==> src/rtl/tage_update_unit.sv <==
// TAGE update consumer: queues resolved-branch update packets from the FTQ and
// serialises each one into provider, allocation and useful-decrement writes on
// the single shared table write port.
module tage_update_unit #(
  parameter int unsigned DEPTH = 4,
  parameter int unsigned IDXW  = 8,
  parameter int unsigned TAGW  = 8
) (
  input  logic            Clk,
  input  logic            Rest,
  input  logic            UpdFlush,
  input  logic            InDateAble,
  input  logic [31:0]     InUpDatePc,
  input  logic [2:0]      InUpNum,
  input  logic [2:0]      InUpDate,
  input  logic [2:0]      InUpCnt,
  input  logic            InNewAble,
  input  logic [2:0]      InNewNum,
  input  logic [2:0]      InNewDate,
  input  logic [2:0]      InNewCnt,
  input  logic [5:0]      InCntAble,
  input  logic [17:0]     InCntDate,
  output logic            UpdFull,
  output logic            UpdDrop,
  output logic            UpdBusy,
  input  logic            TblReady,
  output logic            TblWe,
  output logic [2:0]      TblSel,
  output logic [IDXW-1:0] TblIdx,
  output logic [TAGW-1:0] TblTag,
  output logic [2:0]      TblCtr,
  output logic [2:0]      TblUse,
  output logic [2:0]      TblMask
);

  localparam int unsigned PTRW = (DEPTH > 1) ? $clog2(DEPTH) : 1;
  localparam int unsigned CNTW = PTRW + 1;
  localparam int unsigned PCHI = TAGW + 2 * IDXW + 1;

  typedef struct packed {
    logic [31:0] pc;
    logic [2:0]  up_num;
    logic [2:0]  up_date;
    logic [2:0]  up_cnt;
    logic        new_able;
    logic [2:0]  new_num;
    logic [2:0]  new_date;
    logic [2:0]  new_cnt;
    logic [5:0]  cnt_able;
    logic [17:0] cnt_date;
  } upd_pkt_t;

  typedef enum logic [1:0] {S_IDLE, S_PROV, S_ALLOC, S_DEC} state_e;

  upd_pkt_t  mem_q [DEPTH];
  upd_pkt_t  head;
  upd_pkt_t  pkt_in;
  state_e    state_q, state_d;
  logic [5:0]      pend_q, pend_d;
  logic [CNTW-1:0] cnt_q, cnt_d;
  logic [PTRW-1:0] wr_q, wr_d, rd_q, rd_d;
  logic            drop_q, drop_d;
  logic            push, pop, act, xfer;
  logic [2:0]      dec_bit;
  logic [2:0]      sel, ctr, use_v, mask;
  logic [IDXW-1:0] base;
  logic            unused_pc;

  assign head   = mem_q[rd_q];
  assign pkt_in = '{pc: InUpDatePc, up_num: InUpNum, up_date: InUpDate, up_cnt: InUpCnt,
                    new_able: InNewAble, new_num: InNewNum, new_date: InNewDate,
                    new_cnt: InNewCnt, cnt_able: InCntAble, cnt_date: InCntDate};

  // Lowest pending useful-decrement table (descending scan so the lowest wins)
  always_comb begin
    dec_bit = 3'd0;
    for (int i = 5; i >= 0; i--) begin
      if (pend_q[i]) dec_bit = 3'(i);
    end
  end

  // Write payload for the current state; zero while idle or in reset
  always_comb begin
    sel   = 3'd0;
    ctr   = 3'd0;
    use_v = 3'd0;
    mask  = 3'd0;
    unique case (state_q)
      S_PROV: begin
        sel   = head.up_num;
        ctr   = head.up_date;
        use_v = head.up_cnt;
        mask  = (head.up_num == 3'd0) ? 3'b001 : 3'b011;
      end
      S_ALLOC: begin
        sel   = head.new_num;
        ctr   = head.new_date;
        use_v = head.new_cnt;
        mask  = 3'b111;
      end
      S_DEC: begin
        sel   = dec_bit + 3'd1;
        use_v = head.cnt_date[3*dec_bit +: 3];
        mask  = 3'b010;
      end
      default: ;
    endcase
  end

  assign act       = Rest & (state_q != S_IDLE);
  assign base      = head.pc[IDXW+1:2] ^ head.pc[2*IDXW+1:IDXW+2];
  assign TblWe     = act & ~UpdFlush;
  assign xfer      = TblWe & TblReady;
  assign TblSel    = act ? sel : 3'd0;
  assign TblCtr    = act ? ctr : 3'd0;
  assign TblUse    = act ? use_v : 3'd0;
  assign TblMask   = act ? mask : 3'd0;
  assign TblIdx    = act ? (base ^ IDXW'(sel)) : '0;
  assign TblTag    = act ? head.pc[PCHI:2*IDXW+2] : '0;
  assign UpdFull   = Rest & (cnt_q == CNTW'(DEPTH));
  assign UpdBusy   = Rest & ((cnt_q != '0) | (state_q != S_IDLE));
  assign UpdDrop   = Rest & drop_q;
  assign unused_pc = ^{head.pc[31:PCHI+1], head.pc[1:0]};

  // Next-state: packet sequencing, queue bookkeeping, flush override
  always_comb begin
    state_d = state_q;
    pend_d  = pend_q;
    pop     = 1'b0;
    unique case (state_q)
      S_PROV: if (xfer) begin
        pend_d = head.cnt_able;
        if (head.new_able)             state_d = S_ALLOC;
        else if (head.cnt_able != '0)  state_d = S_DEC;
        else                           pop = 1'b1;
      end
      S_ALLOC: if (xfer) begin
        if (pend_q != '0) state_d = S_DEC;
        else              pop = 1'b1;
      end
      S_DEC: if (xfer) begin
        pend_d = pend_q & ~(6'b1 << dec_bit);
        if (pend_d == '0) pop = 1'b1;
      end
      default: ;
    endcase
    push   = InDateAble & ((cnt_q != CNTW'(DEPTH)) | pop) & ~UpdFlush;
    drop_d = InDateAble & ~push & ~UpdFlush;
    cnt_d  = cnt_q + CNTW'(push) - CNTW'(pop);
    wr_d   = wr_q + PTRW'(push);
    rd_d   = rd_q + PTRW'(pop);
    if (pop || state_q == S_IDLE) state_d = (cnt_d != '0) ? S_PROV : S_IDLE;
    if (UpdFlush) begin
      state_d = S_IDLE;
      pend_d  = '0;
      cnt_d   = '0;
      wr_d    = '0;
      rd_d    = '0;
    end
  end

  // Control registers with synchronous active-low reset
  always_ff @(posedge Clk) begin
    if (!Rest) begin
      state_q <= S_IDLE;
      pend_q  <= '0;
      cnt_q   <= '0;
      wr_q    <= '0;
      rd_q    <= '0;
      drop_q  <= 1'b0;
    end else begin
      state_q <= state_d;
      pend_q  <= pend_d;
      cnt_q   <= cnt_d;
      wr_q    <= wr_d;
      rd_q    <= rd_d;
      drop_q  <= drop_d;
    end
  end

  // Packet storage
  always_ff @(posedge Clk) begin
    if (push) mem_q[wr_q] <= pkt_in;
  end

endmodule

==> config.mk <==
export PLATFORM = ihp-sg13g2
export DESIGN_NAME = tage_update_unit
export DESIGN_NICKNAME = d
export VERILOG_FILES = /design/src/rtl/tage_update_unit.sv
export SDC_FILE = /design/constraint.sdc
export NUM_CORES = 1
export LEC_CHECK = 0
export BUFFER_PORTS_ARGS = -buffer_cell sg13g2_buf_4
export CAP_MARGIN = 20
export CORE_AREA = 25 25 257 260
export DETAILED_ROUTE_END_ITERATION = 16
export DIE_AREA = 0 0 282 285
export PLACE_DENSITY = 0.65
export SYNTH_ARGS = -nofsm -noshare
export SYNTH_HDL_FRONTEND = slang
export SYNTH_SLANG_ARGS = --single-unit
==> constraint.sdc <==
create_clock -name Clk -period 3.97 [get_ports Clk]
set_clock_uncertainty 0.2 [all_clocks]
set_input_delay 0.1985 -clock Clk [delete_from_list [all_inputs] [get_ports Clk]]
set_output_delay 0.1985 -clock Clk [all_outputs]
set_load 0.03 [all_outputs]
==> metrics.md, run 1 <==
| Metric | Value |
|---|---|
| IO Pins | 112 |
| Largest net degree at the start of global routing | 9 |
| GPL Wtd Cong | 0.4727 |
| Worst slew pin tran | 659.5 ps |
| Fillers | approximately 2,600 |
| Worst R2R Path Depth | 9 |
| Max-fanout violation count | 0 |
| Detailed placer's ending HPWL | around 33,000 um |
| Quantity of gates resized following cts | 0 |
| # setup viols final | 0 |
| Ratio of cells with drive above 1 in the final layout | 0.1175 |
| Worst Hold Class | input port to flip-flop |
| Setup TNS | 0 ps |
| Die area | 0.08037 sq mm |
| Gate power share | 0.075 |
| Critical Path AT | 3140 ps |
| DRC Markers | 0 |
| GRT overflow | 0 |
| Non-Filler Instances | 1,430 |
| Worst R2R Setup Slack | about 810 ps |
| Post-synthesis cell area | around 0.024 sq mm |
| P_int | ~6.3 mW |
| Row cnt | slightly above 60 |
| Achievable Freq | 316.2 MHz |
| Min Tclk post-route | 3162 ps |
| Worst r2r dst | mem_q[3][41] |
| Most frequent cells in the layout | dfrbpq_1, tiehi, mux2_1 |
| Reg-to-reg critical path startpoint | rd_q[0] |
| Placed cell count | 1,309 |
| Final wirelength | 42,870 um |
| Max_cap viols | 0 |
| Dpl ws | 711.5 ps |
| Metal3 Wirelength | 19,440 um |
| Fin worst setup slack | 807.7 ps |
| Switching power | roughly 1.2 mW |
| Tapcell Cnt | 0 |
| H-Tree Depth | 3 |
| Hold slack | 27.59 ps |
| Die Y | roughly 290 um |
| Detail Route Antenna Nets | 0 |
| Syn Area/Cell | about 27 sq um |
| Initial core utilization | 0.4570 |
| Root Driver | buf_8 |
| Beginning of the critical path | rd_q[0] |
| Seq cells post-synth | 284 |
| Clock transition at path regs | 30 ps |
| Dominant synthesized flop cell | dfrbpq_1 |
| Nets@finish | 1,507 |
| Die W | between 200 and 300 um |
| Ant. Diodes | 0 |
| Post-CTS Setup Bufs | 0 |
| Final period util | 0.7966 |
| Total Routing Usage GR | 0.07004 |
| CP Launch Type | flip-flop |
| Fin. Hold Viols | 0 |
| Crit. End Element | flip-flop |
| Num CTS Buffers | between 40 and 50 |
| Reg power frac | 0.590 |
| Detailed-route via count | 8,117 |
| Top layer in use | Metal4 |
| Global-route wire length before repair | 65,850 um |
| Synth unique cells | 33 |
| Core ar. | 0.05335 sq mm |
| CTS tree | done |
| Pwr per Cell Area | 241.1 mW/mm^2 |
| Vias in the first global route | 9,143 |
| CTS max path bufs | 3 |
| Worst vdd ir | 6.556 mV |
| Layout area overhead | 26.00% |
| Status | finished, final reports clean |
| Post-DR vias/cell | 5.676 |
| Syn Inst Count | 918 |
| PortBufs | roughly 100 |
| Metal2 Routed Length | 22,570 um |
| WL/cell | around 30 um |
| Initial antenna violation count | 0 |
| Register area share after synthesis | 0.5706 |
| Part of the power in the clock network | 0.335 |
| Routed wl Metal4 | ~860 um |
| Crit Path Max Fanout | 8 |
| Lkg Pwr | ~1700 nW |
| Core Util, Final | 0.5759 |
| Sink Count | ~280 |
| Max_slew headroom | 0.7370 |
| Kind of critical path | flip-flop to flip-flop |
| Critical Path RT | a little under 4000 ps |
| Net Sw Frac | 0.1557 |
| Initial DRC Count | 304 |
| RSZ-0062 raised after global routing | false |
| Post-CTS Hold Buffers | 71 |
| Max Slew Vio Count | 0 |
| YS warnings | 1 |
| Worst setup path end | mem_q[3][41] |
| Clock Latency Late Sink | approximately 300 ps |
| Pre-antenna DRT Iters | 4 |
==> synthesized netlist by cell type (7+ instances only) <==
master | number | area share
buf_1 | 22 | 0.0065
and2_1 | 11 | 0.0041
nand2_1 | 16 | 0.0048
buf_8 | 9 | 0.0087
mux2_1 | 275 | 0.20
nor3_1 | 7 | 0.0026
nor2_1 | 45 | 0.013
buf_4 | 22 | 0.013
nor2b_1 | 13 | 0.0048
buf_2 | 15 | 0.0056
xor2_1 | 8 | 0.0048
dfrbpq_1 | 284 | 0.57
xnor2_1 | 28 | 0.017
a21oi_1 | 15 | 0.0056
a22oi_1 | 21 | 0.0093
mux4_1 | 58 | 0.091
inv_1 | 11 | 0.0025
nand3_1 | 7 | 0.0026
o21ai_1 | 15 | 0.0056
==> area by class of cell <==
cell class                 count  area [sq um]  share of cell area
tie                          284          2061             0.06709
timing repair buffer         251          3257              0.1060
sequential                   284         13910              0.4529
clock buffer                  49          2027             0.06597
inverter                      11         59.88            0.001949
clock inverter                 1         10.89           0.0003544
multi-input combinational    550          9393              0.3058
==> sequential cells by signal, indices dropped and copies added, names as in the netlist <==
register  flops
mem_q       268
pend_q        6
cnt_q         3
rd_q          2
state_q       2
wr_q          2
drop_q        1
==> logic make-up (layout without fill, tap and decap cells) <==
family / Yosys count / count (layout) / synth area share
AO/OA/AOI/OAI: 59 / 59 / 0.02505
multiplexers: 333 / 333 / 0.2953
buffers and inverters: 83 / 312 / 0.04383
flip-flops: 284 / 284 / 0.5706
AND/OR/NAND/NOR: 122 / 122 / 0.04346
other: 1 / 284 / 0.0002977
XOR/XNOR: 36 / 36 / 0.02143
==> worst max-delay path, stage by stage (launching register included) <==
cell and delay, ps:
dfrbpq_1 330, buf_1 370, mux4_1 330, nor2_1 90, nand4_1 310, nand3_1 170, nand4_1 580, buf_1 290
buf_1 210, mux2_1 170
==> metrics by stage <==
stage / area, sq um / power, mW
3_3_place_gp: 27520 / 4.899
2_1_floorplan: 26440 / 4.754
5_1_grt: 30720 / 7.614
3_5_place_dp: 27520 / 4.911
4_1_cts: 30720 / 7.441
6_report: 30720 / 7.407
==> power groups by stage <==
| stage | combinational (mW) | clock (mW) | sequential [mW] |
|---|---|---|---|
| finish | 0.553 | 2.48 | 4.37 |
| global route | 0.606 | 2.61 | 4.40 |
| global placement | 0.499 | 0 | 4.40 |
| detailed placement | 0.503 | 0 | 4.41 |
| floorplan | 0.387 | 0 | 4.37 |
| CTS | 0.556 | 2.51 | 4.38 |
==> how the worst min path moves through the flow <==
stage	start	end	slack (ps)	cells past startpoint
after floorplan	mem_q[0][38]	mem_q[0][38]	100	1
after global placement	mem_q[1][36]	mem_q[1][36]	110	1
after detailed placement	mem_q[0][16]	mem_q[0][16]	110	1
after CTS	InDateAble	wr_q[0]	3	4
after global routing	InDateAble	wr_q[0]	30	4
final	InDateAble	wr_q[0]	30	4
==> routing by layer <==
layer | up-vias | GRT usage
Metal5 | - | 0
Metal1 | 4374 | -
Metal2 | 3657 | 0.1688
Metal4 | 0 | 0.002233
Metal3 | 86 | 0.1148
Note: power is estimated with default switching activity, not from simulation.
==> run 2, diff against run 1 <==
--- a/config.mk
+++ b/config.mk
@@ -5,11 +5,12 @@
 export SDC_FILE = /design/constraint.sdc
 export NUM_CORES = 1
 export LEC_CHECK = 0
+export ABC_AREA = 1
 export BUFFER_PORTS_ARGS = -buffer_cell sg13g2_buf_4
 export CAP_MARGIN = 20
-export CORE_AREA = 25 25 257 260
+export CORE_AREA = 25 25 262 265
 export DETAILED_ROUTE_END_ITERATION = 16
-export DIE_AREA = 0 0 282 285
+export DIE_AREA = 0 0 287 290
 export PLACE_DENSITY = 0.65
 export SYNTH_ARGS = -nofsm -noshare
 export SYNTH_HDL_FRONTEND = slang
==> constraint.sdc (replaced) <==
create_clock -name Clk -period 3.2 [get_ports Clk]
set_clock_uncertainty 0.2 [all_clocks]
set_input_delay 0.16 -clock Clk [delete_from_list [all_inputs] [get_ports Clk]]
set_output_delay 0.16 -clock Clk [all_outputs]
set_load 0.03 [all_outputs]
==> run 2 against run 1 <==
Net effect:
- sequential power up 23%
- register-to-register slack worse by 250 ps
- non-clock buffer count up 75
- clock power up 23%
- via count up 43%
- routed wire length up 14%
- critical path type is now flip-flop to output port
- critical endpoint is now TblIdx[0]
==> metrics.md, run 2 <==
| Metric | Value |
|---|---|
| Hold slack | 67.70 ps |
| Syn Inst Count | ~1,600 |
| Initial core utilization | 0.4534 |
| Most frequent cells in the layout | o21ai_1, dfrbpq_1, tiehi |
| GRT overflow | 0 |
| Detail Route Antenna Nets | 0 |
| Seq cells post-synth | 284 |
| Vias in the first global route | roughly 12,000 |
| Post-synthesis cell area | between 0.02 and 0.03 sq mm |
| Clock transition at path regs | 30 ps |
| Worst R2R Path Depth | 18 |
| GPL Wtd Cong | around 0.5 |
| Total Routing Usage GR | 0.07695 |
| H-Tree Depth | 3 |
| Synth unique cells | 34 |
| Initial antenna violation count | 0 |
| Reg-to-reg critical path startpoint | rd_q[0] |
| Largest reg by FF count | mem_q |
| Die Y | 290 um |
| Global-route wire length before repair | 77,160 um |
| Worst slew pin tran | around 360 ps |
| Ant. Diodes | 0 |
| Core ar. | 0.05624 sq mm |
| Clock Latency Late Sink | 310 ps |
| Layout area overhead | 25.04% |
| Final period util | 0.8668 |
| Top-count cell post-synth | o21ai_1 |
| Min-Delay Path Depth | 5 |
| Num CTS Buffers | between 40 and 50 |
| Crit. End Element | output port |
| Fin. Hold Viols | 0 |
| Area leader, netlist | dfrbpq_1 |
| Critical Path RT | ~2800 ps |
| CTS max path bufs | 3 |
| Worst Hold Class | input port to flip-flop |
| Sink Count | 284 |
| Crit Path Max Fanout | 8 |
| Initial DRC Count | 531 |
| Ratio of cells with drive above 1 in the final layout | 0.08524 |
| Detailed-route via count | between 10,000 and 15,000 |
| Pwr per Cell Area | 284.1 mW/mm^2 |
| Root Driver | buf_8 |
| Commonest non-fill, non-tap cell in the layout | o21ai_1 |
| Status | finished, final reports clean |
| WL/cell | 22.73 um |
| Kind of critical path | flip-flop to output port |
| Setup TNS | 0 ps |
| Die area | between 0.08 and 0.09 sq mm |
| Syn Area/Cell | ~16 sq um |
| Largest net degree at the start of global routing | 9 |
| Post-CTS Setup Bufs | 0 |
| Register area share after synthesis | 0.5456 |
| Dominant synthesized flop cell | dfrbpq_1 |
| Fillers | roughly 3,100 |
| # setup viols final | 0 |
| Max Slew Vio Count | 0 |
| RSZ-0062 raised after global routing | false |
| Core Util, Final | 0.5670 |
| Achievable Freq | about 360 MHz |
| Post-DR vias/cell | 5.398 |
| IO Pins | 112 |
| Nets@finish | roughly 2,200 |
| Pre-antenna DRT Iters | 4 |
| Hold Path End | wr_q[0] |
| Top post-synthesis cells by count | o21ai_1, dfrbpq_1, nand2_1 |
| PortBufs | roughly 100 |
| Worst vdd ir | 6.584 mV |
| CP Launch Type | flip-flop |
| DRC Markers | 0 |
| Max FFs per register | between 200 and 300 |
| Detailed placer's ending HPWL | ~38,000 um |
| Die W | 287 um |
| Worst r2r dst | mem_q[0][58] |
| Min Tclk post-route | 2774 ps |
| Critical Path AT | 2410 ps |
| Tapcell Cnt | 0 |
| Largest regs | mem_q x268, pend_q x6, cnt_q x3 |
| YS warnings | 1 |
| Lkg Pwr | between 1500 and 2000 nW |
| Row cnt | 63 |
| Max_slew headroom | 0.8562 |
| Max-fanout violation count | 0 |
| Max_cap viols | 0 |
| Main area contributors after synthesis | dfrbpq_1, o21ai_1, nand2_1 |
| Worst R2R Setup Slack | 560 ps |
| CTS tree | done |
| Synth top area share | 0.5456 |
| Final wirelength | 48,800 um |
| Hold wc startpoint | InDateAble |
## run 2: cell count changes after synthesis, moves of 41 or more
cell	change
a21oi_1	+171
o21ai_1	+277
nor2_1	+54
nand2_1	+265
mux4_1	-58
nand2b_1	+41
mux2_1	-274
nand3_1	+45
inv_1	+120
## run 2: worst max path at each step
stage          startpoint            to  slack (ps)  cells after the start
2_1_floorplan  state_q[1]   mem_q[1][0]        1440                     20
3_3_place_gp      rd_q[1]  mem_q[3][54]         590                     17
3_5_place_dp      rd_q[0]  mem_q[0][58]         520                     18
4_1_cts           rd_q[1]    TblMask[1]         370                     11
5_1_grt           rd_q[0]     TblIdx[1]         150                     13
6_report          rd_q[1]     TblIdx[0]         430                     12
## run 2: stage by stage
step,cell area [sq um],setup slack (ps),cells,power [mW]
final,31890,426.3,2147,9.059
after global routing,31890,152.7,2147,9.320
after CTS,31890,374.2,2147,9.089
after detailed placement,28690,522.4,2026,5.972
after global placement,28690,586.7,2026,5.950
after floorplan,27560,1439,1875,5.784
## run 2: timing repair
action,4_1_cts,5_1_grt
hold buffers,71,0
gates resized for setup,0,0
hold endpoints to repair,280,0
## run 2: power breakdown
part,switching [mW],internal (mW)
clock network,1.04,2.02
logic,0.325,0.304
registers,0.116,5.25
total,1.48,7.57
## run 2: routing by layer
metal / vias up / part of all wire / GRT usage / routed length, um
Metal4: 0 / 0.018 / 0 / 891
Metal5: - / 0 / 0 / 0
Metal3: 139 / 0.44 / 0.1247 / 21600
Metal2: 5172 / 0.54 / 0.1888 / 26300
Metal1: 6278 / - / - / -
## run 2: worst max-delay path: stages, from the launching register on
cell,delay [ps]
dfrbpq_1,310
inv_4,80
buf_1,210
buf_1,230
buf_1,200
buf_1,230
a21oi_1,70
o21ai_1,50
a21oi_1,130
a21oi_1,130
nand2_1,120
a21oi_1,170
buf_4,170
## run 2: cells by family after synthesis
group | after synthesis | synth area share
and+or+nand+nor | 528 | 0.1630
DFF | 284 | 0.5456
AOI/OAI and AO/OA | 499 | 0.1804
buffers and inverters | 243 | 0.08958
xor gates and xnor gates | 36 | 0.02049
muxes | 1 | 0.0007115
other | 1 | 0.0002846
## run 2: cell type report
type,count,area [sq um],share of cell area
flip-flops and latches,284,13910,0.4363
multi-input cells,1064,9297,0.2915
repair buffers,326,3779,0.1185
tie cells,284,2061,0.06464
clock buffers,49,2027,0.06356
inverters,139,800.2,0.02509
clock inverters,1,10.89,0.0003414
